--- config.mk ---
export PLATFORM = asap7
export DESIGN_NAME = div_array_sched
export DESIGN_NICKNAME = d
export VERILOG_FILES = /design/src/rtl/div_array_sched_pkg.sv /design/src/rtl/div_rr_arbiter.sv /design/src/rtl/div_array_sched.sv
export SDC_FILE = /design/constraint.sdc
export NUM_CORES = 1
export LEC_CHECK = 0
export BUFFER_PORTS_ARGS = -buffer_cell BUFx2_ASAP7_75t_R
export CAP_MARGIN = 25
export CORE_MARGIN = 2
export CORE_UTILIZATION = 46
export CORNER = BC
export DETAILED_ROUTE_END_ITERATION = 8
export MAX_ROUTING_LAYER = M5
export PLACE_DENSITY = 0.78
export REMOVE_ABC_BUFFERS = 1
export SLEW_MARGIN = 40
export SYNTH_ARGS = -nofsm -noshare
export SYNTH_HDL_FRONTEND = slang
export SYNTH_SLANG_ARGS = --single-unit
--- constraint.sdc ---
# times in ps, capacitances in fF
create_clock -name clk -period 330 [get_ports clk]
set_clock_uncertainty 20 [all_clocks]
set_input_delay 33 -clock clk [delete_from_list [all_inputs] [get_ports clk]]
set_output_delay 33 -clock clk [all_outputs]
set_load 1 [all_outputs]
--- src/rtl/div_array_sched_pkg.sv ---
// div_array_sched_pkg: shared state, bypass constants and response record for the divider scheduler
package div_array_sched_pkg;
    typedef enum logic [1:0] {IDLE, SETTLE, RESP} state_t;
    localparam logic [7:0] DZ_Q  = 8'hFF;
    localparam logic [7:0] OVF_Q = 8'hFF;
    localparam logic [7:0] OVF_R = 8'hFF;
    localparam int MAX_ID_W = 3;
    typedef struct packed {
        logic [MAX_ID_W-1:0] id;
        logic [7:0]          q;
        logic [7:0]          r;
        logic                dz;
        logic                ovf;
    } rsp_t;
endpackage

--- src/rtl/div_rr_arbiter.sv ---
// div_rr_arbiter: round-robin grant, first set request at or above i_ptr with wrap
// Ports: i_req request vector, i_ptr search start, o_gnt one-hot/zero grant, o_id encoded winner.
module div_rr_arbiter #(
    parameter int NUM_REQ = 4,
    parameter int ID_W    = 2
) (
    input  logic [NUM_REQ-1:0] i_req,
    input  logic [ID_W-1:0]    i_ptr,
    output logic [NUM_REQ-1:0] o_gnt,
    output logic [ID_W-1:0]    o_id
);
    logic            w_found;
    logic [ID_W-1:0] w_k;
    always_comb begin
        o_gnt   = '0;
        o_id    = '0;
        w_found = 1'b0;
        w_k     = '0;
        for (int i = 0; i < NUM_REQ; i++) begin
            w_k = ID_W'((int'(i_ptr) + i) % NUM_REQ);
            if (!w_found && i_req[w_k]) begin
                w_found    = 1'b1;
                o_gnt[w_k] = 1'b1;
                o_id       = w_k;
            end
        end
    end
endmodule

--- src/rtl/div_array_sched.sv ---
// div_array_sched: shares one external 16/8 array divider between NUM_REQ requesters
// Ports: req_* request channel per requester (valid/ready, packed operands, approx select);
//        div_* registered operands to / combinational results from the external divider;
//        rsp_* valid/ready result channel with id, q, r, divide-by-zero and overflow flags;
//        busy high whenever the sequencer is not idle.
module div_array_sched
    import div_array_sched_pkg::*;
#(
    parameter int NUM_REQ       = 4,
    parameter int SETTLE_CYCLES = 3,
    parameter int ID_W          = 2
) (
    input  logic                  clk,
    input  logic                  rst,
    input  logic [NUM_REQ-1:0]    req_valid,
    output logic [NUM_REQ-1:0]    req_ready,
    input  logic [16*NUM_REQ-1:0] req_n,
    input  logic [8*NUM_REQ-1:0]  req_d,
    input  logic [NUM_REQ-1:0]    req_approx,
    output logic [15:0]           div_n,
    output logic [7:0]            div_d,
    output logic                  div_approx,
    input  logic [7:0]            div_q,
    input  logic [7:0]            div_r,
    output logic                  rsp_valid,
    input  logic                  rsp_ready,
    output logic [ID_W-1:0]       rsp_id,
    output logic [7:0]            rsp_q,
    output logic [7:0]            rsp_r,
    output logic                  rsp_dz,
    output logic                  rsp_ovf,
    output logic                  busy
);
    state_t             r_state, w_next;
    logic [3:0]         r_cnt;
    logic               r_served;
    rsp_t               r_rsp;
    logic [15:0]        r_div_n;
    logic [7:0]         r_div_d;
    logic               r_div_approx;
    logic [ID_W-1:0]    w_ptr, w_id;
    logic [NUM_REQ-1:0] w_gnt;
    logic [15:0]        w_n;
    logic [7:0]         w_d;
    logic               w_ap, w_hs, w_dz, w_ovf;

    // The round-robin pointer is implied by the last served id: one past it, or 0 after reset.
    assign w_ptr = (r_served && r_rsp.id < MAX_ID_W'(NUM_REQ-1)) ? r_rsp.id[ID_W-1:0] + 1'b1 : '0;

    div_rr_arbiter #(.NUM_REQ(NUM_REQ), .ID_W(ID_W)) u_arb (
        .i_req (req_valid),
        .i_ptr (w_ptr),
        .o_gnt (w_gnt),
        .o_id  (w_id)
    );

    assign w_n   = 16'(req_n >> (16*w_id));
    assign w_d   = 8'(req_d >> (8*w_id));
    assign w_ap  = req_approx[w_id];
    assign w_hs  = (r_state == IDLE) && |req_valid;
    assign w_dz  = w_d == 8'd0;
    // Quotient cannot fit 8 bits when the high dividend byte already reaches the divisor.
    assign w_ovf = !w_dz && (w_n[15:8] >= w_d);

    always_ff @(posedge clk)
        r_state <= rst ? IDLE : w_next;

    always_comb begin
        w_next = (r_state == IDLE)   ? (w_hs ? ((w_dz || w_ovf) ? RESP : SETTLE) : IDLE) :
                 (r_state == SETTLE) ? ((r_cnt == 4'd0) ? RESP : SETTLE) :
                                       (rsp_ready ? IDLE : RESP);
    end

    always_comb begin
        req_ready = (r_state == IDLE) ? w_gnt : '0;
        rsp_valid = r_state == RESP;
        busy      = r_state != IDLE;
    end

    always_ff @(posedge clk) begin
        if (rst) begin
            r_cnt        <= '0;
            r_served     <= 1'b0;
            r_rsp        <= '0;
            r_div_n      <= '0;
            r_div_d      <= '0;
            r_div_approx <= 1'b0;
        end else if (w_hs) begin
            r_served     <= 1'b1;
            r_div_n      <= w_n;
            r_div_d      <= w_d;
            r_div_approx <= w_ap;
            r_cnt        <= 4'(SETTLE_CYCLES-1);
            r_rsp.id     <= MAX_ID_W'(w_id);
            r_rsp.dz     <= w_dz;
            r_rsp.ovf    <= w_ovf;
            r_rsp.q      <= w_dz ? DZ_Q : OVF_Q;
            r_rsp.r      <= w_dz ? w_n[7:0] : OVF_R;
        end else if (r_state == SETTLE) begin
            r_cnt <= r_cnt - 4'd1;
            if (r_cnt == 4'd0) begin
                r_rsp.q <= div_q;
                r_rsp.r <= div_r;
            end
        end
    end

    assign div_n      = r_div_n;
    assign div_d      = r_div_d;
    assign div_approx = r_div_approx;
    assign rsp_id     = r_rsp.id[ID_W-1:0];
    assign rsp_q      = r_rsp.q;
    assign rsp_r      = r_rsp.r;
    assign rsp_dz     = r_rsp.dz;
    assign rsp_ovf    = r_rsp.ovf;
endmodule

* Word level (Yosys, flattened, before mapping)
Cells that the tools add are included.
** Operators by class
- Bitwise logic cells :: 3
- Shift operators :: 2
- Eq/ne operators :: 2
- Muxes and demuxes :: 43
- Reduce and logical (&&, ||, !) cells :: 24
- Order comparisons :: 11
- Add/sub/neg operators :: 5
** Operators with widths (count)
- >> shifter 64 x 6 -> 16 bit :: 1
- two-way mux 16 bit :: 3
- >> shifter 32 x 5 -> 8 bit :: 1
- two-way mux 2 bit :: 13
- two-way mux 4 bit :: 5
- less-than comparator 2 x 3 -> 1 bit, second input constant :: 5
- two-way mux 1 bit :: 12
- OR 4 bit :: 3
- binary-select mux 1 bit (select 2 bit) :: 5
- logical AND 1 bit :: 10
- demux 1 bit (select 2 bit) :: 4
- greater-or-equal comparator 2 x 1 -> 1 bit, second input constant :: 4
- greater-or-equal comparator 8 bit :: 1
- zero test 8 bit :: 1
- two-way mux 8 bit :: 1
- nonzero test 2 bit :: 3
- adder 2 x 1 -> 2 bit, second input constant :: 2
- adder 2 bit, second input constant :: 2
- zero test 1 bit :: 4
- zero test 4 bit :: 1
- OR reduction 4 bit :: 1
- subtractor 4 x 1 -> 4 bit, second input constant :: 1
- == test 2 x 1 -> 1 bit, second input constant :: 1
- == test 2 bit, second input constant :: 1
- other kinds (5) :: 5
** Word-level totals
- Word-level logic and storage cells :: 102
- Register bits :: 52

* Longest topological paths before layout
Gate-level depths: netlist (run 1).
- Depth in word-level cells :: 23
- Mapped depth :: 16
- Mapped depth without buffers :: 11

* Modules after synthesis
From an unflattened synthesis (run 1), not the netlist that was laid out.
** Unflattened totals
- Cell total of the unflattened synthesis :: 497
- Area, all modules :: 55.623 µm²
** By module, submodules not included
- div_array_sched :: area an instance 52.124 µm², sequential area each 15.163 µm², times used 1, cells each 465
- div_rr_arbiter :: area an instance 3.499 µm², sequential area each 0.000 µm², times used 1, cells each 32

* Least setup slack after synthesis (run 1)
No wires, ideal clock.
- Kind :: reg-to-reg
- From :: register r_rsp (netlist bit rsp_id[0])
- To :: register r_rsp (netlist bit rsp_ovf)
- Path buffers :: 3
- Clock period less this slack :: 351.5 ps
- Cell stages (with the launch flop) :: 15
- Arrival :: 323.0 ps
- Setup slack :: -21.5 ps
- Data required time :: 301.5 ps
- Cells stage by stage :: DFFHQNx1 -> BUFx6f -> NOR2x2 -> OAI21x1 -> OA211x2 -> AO221x1 -> OA21x2 -> BUFx6f -> BUFx12f -> OA21x2 -> OR3x1 -> OR3x1 -> OA21x2 -> OA211x2 -> OA31x2
** On the way
- Word-level cells in the longest chain between the ends :: 19
- Elaborated cells on any way between the ends :: 34
- Classes of those cells :: 4 x add/sub; 2 x order compare; 2 x shift; 16 x mux; 10 x reduce/logical
** RTL lines
- start, declared :: RTL line div_array_sched.sv:37 : rsp_t r_rsp;
- less-than comparator 2 bit :: RTL line div_array_sched.sv:48 : assign w_ptr = (r_served && r_rsp.id < MAX_ID_W'(NUM_REQ-1)) ? r_rsp.id[ID_W-1:0] + 1'b1 : '0;
- logical AND 1 bit :: RTL line div_array_sched.sv:48
- two-way mux 2 bit * :: RTL line div_array_sched.sv:48
- parallel branches: the longest is 11 deep, another holds adder 2 x 1 -> 2 bit
- two-way mux 2 bit * :: RTL line div_rr_arbiter.sv:21 : if (!w_found && i_req[w_k]) begin
- parallel branches: the longest is 3 deep, another holds greater-or-equal comparator 8 bit
- logical AND 1 bit * :: RTL line div_array_sched.sv:63 : assign w_ovf = !w_dz && (w_n[15:8] >= w_d);
Mark *: on every way between the ends. The select of a mux whose other input is x is not followed.
A chain may end at the register's enable or synchronous reset.

* Worst setup path after layout (run 1)
Ends and elaborated chain as after synthesis.

==> results of run 1 <==
-- synth_stat cells, drive strengths merged, types with 2 or more instances --
| cell type | instances |
|---|---|
| OR4 | 2 |
| AND4 | 4 |
| AO21 | 29 |
| OA21 | 38 |
| BUF | 36 |
| XNOR2 | 3 |
| NAND2 | 45 |
| AO32 | 9 |
| AO22 | 2 |
| NOR2 | 10 |
| OR2 | 4 |
| DFFHQN | 52 |
| OAI21 | 5 |
| AND3 | 12 |
| OA211 | 46 |
| AOI211 | 14 |
| OR3 | 28 |
| OA31 | 2 |
| INV | 77 |
| AOI21 | 9 |
| AND2 | 77 |
| AO221 | 8 |
-- worst max-delay path: stages (launching register included) --
cell and delay (ps):
DFFHQNx2 58, BUFx6f 21, NOR2x2 8, OAI21x1 9, OA211x2 31, AO221x1 25
BUFx3 15, OAI21x1 8, BUFx6f 19, BUFx6f 14, OA21x2 17, XNOR2x2 25
OA211x2 29, OA211x2 29, OA31x2 17
-- metal layers --
metal / up-vias / routed length (um) / global-route usage
M1: 2225 / - / -
M2: 2848 / 580 / 0.1719
M3: 391 / 802 / 0.1776
M4: 100 / 222 / 0.03980
M5: 0 / 136 / 0.04114
M6: 0 / 0 / -
M7: - / 0 / -
-- placed cells by master, fill, tap and decap left out, types with 4 or more instances in the layout --
master and count:
OR2x2 4, AOI211x1 14, AND3x1 12, NOR2x1 8, BUFx6f 10, AO32x1 9
BUFx2 182, OAI21x1 5, DFFHQNx1 51, BUFx3 63, NAND2x1 45, AO221x1 7
OA211x2 46, OA21x2 38, BUFx4 5, AOI21x1 9, AO21x1 29, AND2x2 75
OR3x1 27, INVx1 74
-- final cells by class --
cell class              count  area [um^2]
inverters                  77        3.470
clock inverters             1      0.07290
clock buffers               7        1.181
multi-input cells         355        36.92
repair buffers            255        20.24
well taps                  82        2.391
flip-flops and latches     52        15.18
fillers                   668        44.89
-- cell families (layout without fill, tap and decap cells) --
family,Yosys count,in the layout,share of synthesized area
flops,52,52,0.2579
compound gates,167,167,0.3350
xor+xnor,4,4,0.01091
buf+inv,113,340,0.1155
fa+ha+maj,1,1,0.002232
simple gates,183,183,0.2785
-- stage by stage --
stage               utilization  total power, W  area, um^2  hold WS (ps)
finish                   0.6390        0.002205       79.45         5.182
CTS                      0.6384        0.002206       79.37         4.052
detailed placement       0.6149        0.001980       76.46         20.01
floorplan                     -        0.001547       55.48         8.265
global placement         0.6149        0.001964       76.46         20.46
global route             0.6390        0.002286       79.45         4.822
-- path summary, 6_finish.rpt --
kind / slack [ps] / startpoint / to
min reg2reg: 21 / div_n[4]$_SDFFE_PP0P_ / div_n[4]$_SDFFE_PP0P_
max reg2reg: -16 / rsp_id[0]$_SDFFE_PP0P_ / rsp_ovf$_SDFFE_PP0P_
min: 5 / rsp_ready / r_state[1]$_SDFF_PP0_
max: -16 / rsp_id[0]$_SDFFE_PP0P_ / rsp_ovf$_SDFFE_PP0P_
-- state kept, by name (all words and copies together) (netlist names) --
name	flops
r_cnt	4
rsp_r	8
div_n	16
rsp_dz	1
rsp_id	2
div_approx	1
r_state	2
rsp_q	8
rsp_ovf	1
r_served	1
div_d	8
-- power by group through the flow --
stage / clock network, W / registers, W / logic [W]
final: 0.000181 / 0.000469 / 0.00156
after global placement: 0 / 0.000478 / 0.00149
after floorplan: 0 / 0.000484 / 0.00106
after detailed placement: 0 / 0.000479 / 0.00150
after CTS: 0.000182 / 0.000469 / 0.00155
after global routing: 0.000189 / 0.000474 / 0.00162
-- timing repair --
item,in CTS,in global routing
setup buffers,8,0
gates cloned,1,0
hold buffers,10,0
gates resized for setup,5,2
endpoints found under the setup margin,13,13
endpoints found under the hold margin,19,0
pin swaps,23,2
==> flow_metrics.py, run 1 <==
metrics = {
    "die": {
        "die_h_um": 15.31,
        "start_util": 0.4729,
        "dieArea_um2": 234.3,
        "row_count": 41,
        "core_um2": 124.3,
        "ios": 174,
        "die_w_um": 15.31,
    },
    "worst_setup_path": {
        "setup.worst_path.class": "reg -> reg",
        "critPathMaxFanout": 8,
        "worstSetupStartpointType": "flop",
        "worstPathRequired_ps": 355,
        "cp-end-kind": "flop",
        "r2r_cells": 14,
        "arrival_ps": 371,
    },
    "synthesis": {
        "synth_largest_area_cell": "DFFHQNx1",
        "netlist.area_leader.share": 0.2579,
        "synth_area_um2": 58.80,
        "synth_cell_types": 41,
        "synthCells": 520,
        "synth-main-ff-cell": "DFFHQNx1",
        "yosys-top-cells-area": "DFFHQNx1 (26%), AND2x2 (11%), OA211x2 (9.1%), NAND2x1 (6.7%), OA21x2 (6.6%)",
        "yosysSeqAreaShare": 0.2579,
        "syn_area_per_cell_um2": 0.1131,
        "ys_ff_latch": 52,
        "ys_warn_count": 1,
        "async_flop_share": 0,
    },
    "global_routing": {
        "grt_max_degree": 33,
        "grt_pass1_vias": 5445,
        "grt_pass1_wl_um": 2631,
        "gr-usage-all-layers": 0.1148,
        "grt_overflow": 0,
    },
    "drt": {
        "post-route-drc-count": 0,
        "drtIter0Drc": 101,
        "ant_nets": 0,
        "wl_per_cell_um": 2.100,
        "wl_um": 1741,
        "avgViaCountPerCell": 6.712,
        "first_pass_iters": 4,
        "vias": 5564,
    },
    "placement": {
        "dp_hpwl_um": 1449,
        "io_buffers": 173,
        "preCtsSetupSlack_ps": -26.55,
        "place_congestion": 0.6894,
        "dp_cells": 802,
    },
    "sta": {
        "fin_tns_setup_ps": -108.4,
        "fmax_mhz": 2889,
        "finalSetupViolCount": 12,
        "relSlewSlack": 0.5098,
        "fin_crit_ps": 346.1,
        "post-route-period-util": 1.049,
        "slew_violations": 0,
        "tightest_slew_ps": 156.8,
        "rsz0062_at_grt": "yes",
        "fin_ws_ps": -16.14,
        "final_hold_viol_count": 0,
    },
    "clocking": {
        "cts.sinks": 52,
        "clkSlewWorstSetupHoldPaths_ps": 23,
        "cts_buffer_depth": 2,
        "root_buffer": "BUFx4",
        "cts_made_buffers": 5,
        "clk_latency_ps": 45,
        "cts_tree": "done",
        "cts_max_level": 2,
    },
    "cells_and_area": {
        "stdcell_count": 829,
        "antenna_cells": 0,
        "layout.nets": 869,
        "area_growth_pct": 35.11,
        "drive_gt1_frac": 0.5984,
    },
    "outcome": {
        "violations": "negative setup slack",
        "status": "complete, but fails checks",
    },
    "power": {
        "seq_power_share": 0.213,
        "powerDensity_mw_per_mm2": 27750,
        "vdd_drop_max_v": 0.01118,
        "p_sw_frac": 0.3849,
        "p_leak_nw": 51.51,
        "netSwitchingPower_w": 0.0008486,
        "p_int_w": 0.001356,
        "p_comb_frac": 0.705,
        "p_clk_frac": 0.082,
    },
    "worst_hold_path": {
        "hold_class": "in -> reg",
        "hold_depth": 4,
    },
    "job": {
        "maxCapViolations": 0,
    },
}
Note: power is estimated with default switching activity, not from simulation.
==> run 2, diff against run 1 <==
CORE_ASPECT_RATIO = 1.25   (was not set)
==> run 2 against run 1 <==
Against the previous run: the run still ends with negative setup slack unresolved; total power fell by 1.5%; routed wire length is 4.1% higher; sequential power about the same; register-to-register slack got worse by 7 ps; critical endpoint unchanged; largest cell class unchanged.
==> flow_metrics.py, run 2 (synthesis results as in run 1) <==
metrics = {
    "die": {
        "row_count": 46,
        "dieArea_um2": 234.8,
        "die_h_um": 16.64,
        "ios": 174,
        "die_w_um": 14.11,
        "core_um2": 124.7,
        "start_util": 0.4714,
    },
    "job": {
        "maxCapViolations": 0,
    },
    "clocking": {
        "cts.sinks": 52,
        "cts_max_level": 2,
        "cts_tree": "done",
        "clk_latency_ps": 46,
        "clkSlewWorstSetupHoldPaths_ps": 24,
        "cts_buffer_depth": 2,
        "cts_made_buffers": 5,
        "root_buffer": "BUFx4",
    },
    "drt": {
        "drtIter0Drc": 154,
        "wl_um": 1813,
        "first_pass_iters": 4,
        "wl_per_cell_um": 2.151,
        "post-route-drc-count": 0,
        "ant_nets": 0,
        "avgViaCountPerCell": 6.645,
        "vias": 5602,
    },
    "placement": {
        "dp_hpwl_um": 1482,
        "preCtsSetupSlack_ps": -23.49,
        "io_buffers": 173,
        "place_congestion": 0.6811,
        "placed_cell_area_um2": 76.60,
    },
    "worst_hold_path": {
        "holdPathEnd": "rsp_q[6]$_SDFFE_PP0P_",
        "hold_class": "in -> reg",
        "hold_depth": 4,
        "hp-start": "div_q[6]",
    },
    "outcome": {
        "status": "complete, but fails checks",
        "violations": "negative setup slack",
    },
    "cells_and_area": {
        "largest_reg_flops": 16,
        "area_growth_pct": 36.20,
        "n_fill_cell": 691,
        "final_common_cell": "BUFx2",
        "layout_common_cells": "BUFx2 (181), AND2x2 (76), INVx1 (74), BUFx3 (66), DFFHQNx1 (50)",
        "fin_util": 0.6420,
        "layout.nets": 873,
        "final_area_um2": 80.09,
        "antenna_cells": 0,
        "drive_gt1_frac": 0.6019,
    },
    "power": {
        "vdd_drop_max_v": 0.008181,
        "power_w": 0.002173,
        "p_leak_nw": 51.43,
        "powerDensity_mw_per_mm2": 27130,
    },
    "worst_setup_path": {
        "r2r_cells": 14,
        "r2r-start": "rsp_id[0]$_SDFFE_PP0P_",
        "cp-end-kind": "flop",
        "setup.worst_path.class": "reg -> reg",
        "worstSetupStartpointType": "flop",
        "reg2reg_slack_ps": -23,
        "worstPathRequired_ps": 353,
        "critPathMaxFanout": 14,
        "arrival_ps": 376,
        "r2r-end": "rsp_ovf$_SDFFE_PP0P_",
    },
    "global_routing": {
        "gr-usage-all-layers": 0.1180,
        "grt_overflow": 0,
        "grt_pass1_wl_um": 2754,
        "grt_pass1_vias": 5482,
        "grt_max_degree": 34,
    },
    "sta": {
        "slew_violations": 0,
        "hold_slack_ps": 6.218,
        "final_hold_viol_count": 0,
        "fmax_mhz": 2832,
        "post-route-period-util": 1.070,
        "finalSetupViolCount": 15,
        "rsz0062_at_grt": "yes",
        "fin_ws_ps": -23.16,
        "tightest_slew_ps": 116.3,
        "fin_crit_ps": 353.2,
        "relSlewSlack": 0.6366,
    },
}
==> run 2: cell types whose count changed in the layout (fill, tap and decap cells not counted), sizes merged <==
cell / before / now
INV: 78 / 77
OA21: 38 / 39
BUF: 262 / 265
CKINVDC: 0 / 1
==> run 2: stage by stage <==
stage               std cells  setup TNS (ps)
CTS                       838          -83.97
global route              843          -248.4
finish                    843          -122.4
detailed placement        811          -122.1
global placement          811          -87.10
floorplan                 484          -773.7
==> run 2: worst max path at each step <==
stage                                 from              endpoint  cells after the start
floorplan           rsp_id[0]$_SDFFE_PP0P_  rsp_ovf$_SDFFE_PP0P_                     11
global placement    rsp_id[0]$_SDFFE_PP0P_  rsp_ovf$_SDFFE_PP0P_                     12
detailed placement  rsp_id[0]$_SDFFE_PP0P_  rsp_ovf$_SDFFE_PP0P_                     12
CTS                 rsp_id[0]$_SDFFE_PP0P_  rsp_ovf$_SDFFE_PP0P_                     13
global route        rsp_id[0]$_SDFFE_PP0P_  rsp_ovf$_SDFFE_PP0P_                     14
finish              rsp_id[0]$_SDFFE_PP0P_  rsp_ovf$_SDFFE_PP0P_                     14
==> run 2: final cells by class <==
type                       count  area [um^2]  area share
sequential                    52        15.19      0.1897
timing repair buffer         258        20.62      0.2574
clock buffer                   7       0.8165     0.01019
inverter                      77        3.499     0.04369
multi-input combinational    356        36.96      0.4615
tap                           92        2.683     0.03350
clock inverter                 1       0.3208    0.004005
==> run 2: layer usage <==
| metal | wire length [um] | global-route usage | share of wire |
|---|---|---|---|
| M4 | 219 | 0.03981 | 0.12 |
| M2 | 573 | 0.1706 | 0.32 |
| M5 | 155 | 0.04824 | 0.085 |
| M7 | 0 | - | 0 |
| M3 | 865 | 0.1842 | 0.48 |
| M6 | 0 | - | 0 |
==> run 2: timing repair <==
| action | 4_1_cts | 5_1_grt |
|---|---|---|
| setup buffers | 7 | 5 |
| hold buffers | 10 | 0 |
| pin swaps | 12 | 14 |
| setup endpoints to repair | 12 | 16 |
| cloned | 2 | 0 |
| hold endpoints to repair | 19 | 0 |
| resized for setup | 8 | 6 |
==> run 2: worst max-delay path: stages, from the launching register on <==
cell and delay, ps:
DFFHQNx1 51, BUFx6f 19, INVx6 6, OA211x2 23
OA21x2 20, OR4x1 30, BUFx3 17, OAI21x1 12
BUFx6f 18, OR3x1 15, AND2x2 16, XNOR2x2 24
OA211x2 29, OA211x2 27, OA31x2 17
==> run 2: report_power, final <==
group	internal (W)	switching [W]
combinational	0.000846	0.000711
sequential	0.000409	0.0000592
clock	0.0000641	0.0000833
==> run 3, diff against run 2 <==
CORE_UTILIZATION = 47   (was 46)
CTS_BUF_LIST = BUFx4_ASAP7_75t_R   (was not set)
PLACE_DENSITY = 0.8   (was 0.78)
==> run 3 against run 2 <==
Against the previous run: the flow still finishes with violations (negative setup slack); clock power down 10%; critical path depth up 1; global-route usage down 0.13 points; critical endpoint unchanged; register-to-register slack better by 4 ps; largest power group unchanged; sequential share of layout area up 0.21 points.
==> flow_metrics.py, run 3 (synthesis results as in run 1) <==
metrics = {
    "global_routing": {
        "gr-usage-all-layers": 0.1167,
        "grt_overflow": 0,
        "grt_max_degree": 44,
        "grt_pass1_vias": 5448,
        "grt_pass1_wl_um": 2657,
    },
    "sta": {
        "slew_violations": 0,
        "final_hold_viol_count": 0,
        "rsz0062_at_grt": "yes",
        "tightest_slew_ps": 118.1,
        "fin_crit_ps": 349.0,
        "fin_ws_ps": -19.03,
        "post-route-period-util": 1.058,
        "finalSetupViolCount": 13,
        "fmax_mhz": 2865,
        "relSlewSlack": 0.6308,
    },
    "cells_and_area": {
        "antenna_cells": 0,
        "area_growth_pct": 34.61,
        "layout_common_cells": "BUFx2 (180), INVx1 (74), AND2x2 (74), BUFx3 (63), DFFHQNx1 (51)",
        "largest_reg_flops": 16,
        "final_common_cell": "BUFx2",
        "drive_gt1_frac": 0.5987,
        "layout.nets": 867,
        "n_fill_cell": 667,
        "stdcell_count": 835,
    },
    "drt": {
        "wl_per_cell_um": 2.108,
        "drtIter0Drc": 105,
        "first_pass_iters": 4,
        "vias": 5535,
        "post-route-drc-count": 0,
        "wl_um": 1760,
        "avgViaCountPerCell": 6.629,
        "ant_nets": 0,
    },
    "clocking": {
        "clkSlewWorstSetupHoldPaths_ps": 23,
        "cts_buffer_depth": 2,
        "cts_made_buffers": 5,
        "root_buffer": "BUFx4",
        "cts_max_level": 2,
        "clk_latency_ps": 45,
        "cts_tree": "done",
        "cts.sinks": 52,
    },
    "die": {
        "row_count": 45,
        "die_w_um": 14.00,
        "dieArea_um2": 231.1,
        "die_h_um": 16.51,
        "core_um2": 120.7,
        "start_util": 0.4871,
        "ios": 174,
    },
    "worst_setup_path": {
        "arrival_ps": 374,
        "slowest_delay_ps": 50,
        "crit_path_frequent_cell": "BUFx3",
        "critPathMaxFanout": 24,
        "worstSetupStartpointType": "flop",
        "cp_cell_sequence": "BUFx3, BUFx3, OAI21x1, BUFx3, BUFx3, INVx1, OA31x2, BUFx6f, AND2x4, OR3x1, AO22x1, OR3x1, OA21x2, OA211x2, OA31x2",
        "critPathBufInv": 6,
        "cp-end-kind": "flop",
        "critical-path-top-delay-family": "compound AO/OA/AOI/OAI gates",
        "worstPathRequired_ps": 355,
        "slowest_stage": "DFFHQNx1",
        "setup.worst_path.class": "reg -> reg",
    },
    "placement": {
        "place_congestion": 0.6862,
        "io_buffers": 173,
        "dp_hpwl_um": 1435,
        "dp_cells": 807,
    },
    "outcome": {
        "status": "complete, but fails checks",
        "violations": "negative setup slack",
    },
    "power": {
        "power_w": 0.002141,
        "vdd_drop_max_v": 0.008738,
        "powerDensity_mw_per_mm2": 27040,
        "p_leak_nw": 50.82,
    },
    "job": {
        "maxCapViolations": 0,
    },
    "worst_hold_path": {
        "hold_class": "in -> reg",
    },
}
run 3: cell count changes in the layout (fill, tap and decap cells not counted), moves of 2 or more:
| cell | delta |
|---|---|
| AND2x2 | -2 |
| BUFx3 | -3 |
| AND2x4 | +2 |
| BUFx6f | -2 |
run 3: final timing paths:
path	end	from	cells past startpoint	slack, ps
max	rsp_ovf$_SDFFE_PP0P_	r_served$_SDFFE_PP0P_	15	-19
min	r_state[1]$_SDFF_PP0_	rsp_ready	4	5
max reg2reg	rsp_ovf$_SDFFE_PP0P_	r_served$_SDFFE_PP0P_	15	-19
min reg2reg	div_n[8]$_SDFFE_PP0P_	div_n[8]$_SDFFE_PP0P_	1	21
run 3: what timing repair did:
item / 4_1_cts / 5_1_grt
cloned: 1 / 0
pin swaps: 7 / 3
hold buffers: 10 / 0
setup buffers: 9 / 0
endpoints found under the setup margin: 13 / 16
endpoints found under the hold margin: 19 / 0
gates resized for setup: 4 / 6
run 3: stage by stage:
stage,hold slack [ps],util,area (um^2),setup slack [ps],setup TNS [ps]
6_report,4.681,0.6557,79.15,-19.03,-122.4
5_1_grt,3.639,0.6557,79.15,-23.93,-208.2
4_1_cts,3.702,0.6542,78.98,-14.76,-48.67
3_5_place_dp,20.07,0.6326,76.37,-31.11,-238.4
3_3_place_gp,20.33,0.6326,76.37,-25.56,-168.8
2_1_floorplan,8.265,-,55.48,-83.50,-773.7
run 3: layer usage:
layer	up-vias	wire, um	GRT usage
M3	380	830	0.1856
M1	2223	-	-
M5	0	144	0.04485
M6	0	0	-
M4	107	230	0.04729
M7	-	0	-
M2	2825	554	0.1609
run 3: cell type report:
type                       count  area [um^2]  share of cell area
sequential                    52        15.18              0.1917
clock buffer                   6       0.6124            0.007736
tap                           90        2.624             0.03316
timing repair buffer         252        19.95              0.2520
inverter                      77        3.470             0.04384
clock inverter                 2       0.1895            0.002395
multi-input combinational    356        37.14              0.4691
run 3: worst min-delay path, stage by stage:
cell and delay [ps]:
BUFx2 10, BUFx2 11, OA21x2 16, AOI221x1 12
run 3: report_power, final:
group          internal [W]  switching (W)
Clock             0.0000485      0.0000833
Sequential         0.000409      0.0000613
Combinational      0.000835       0.000704
Total               0.00129       0.000849
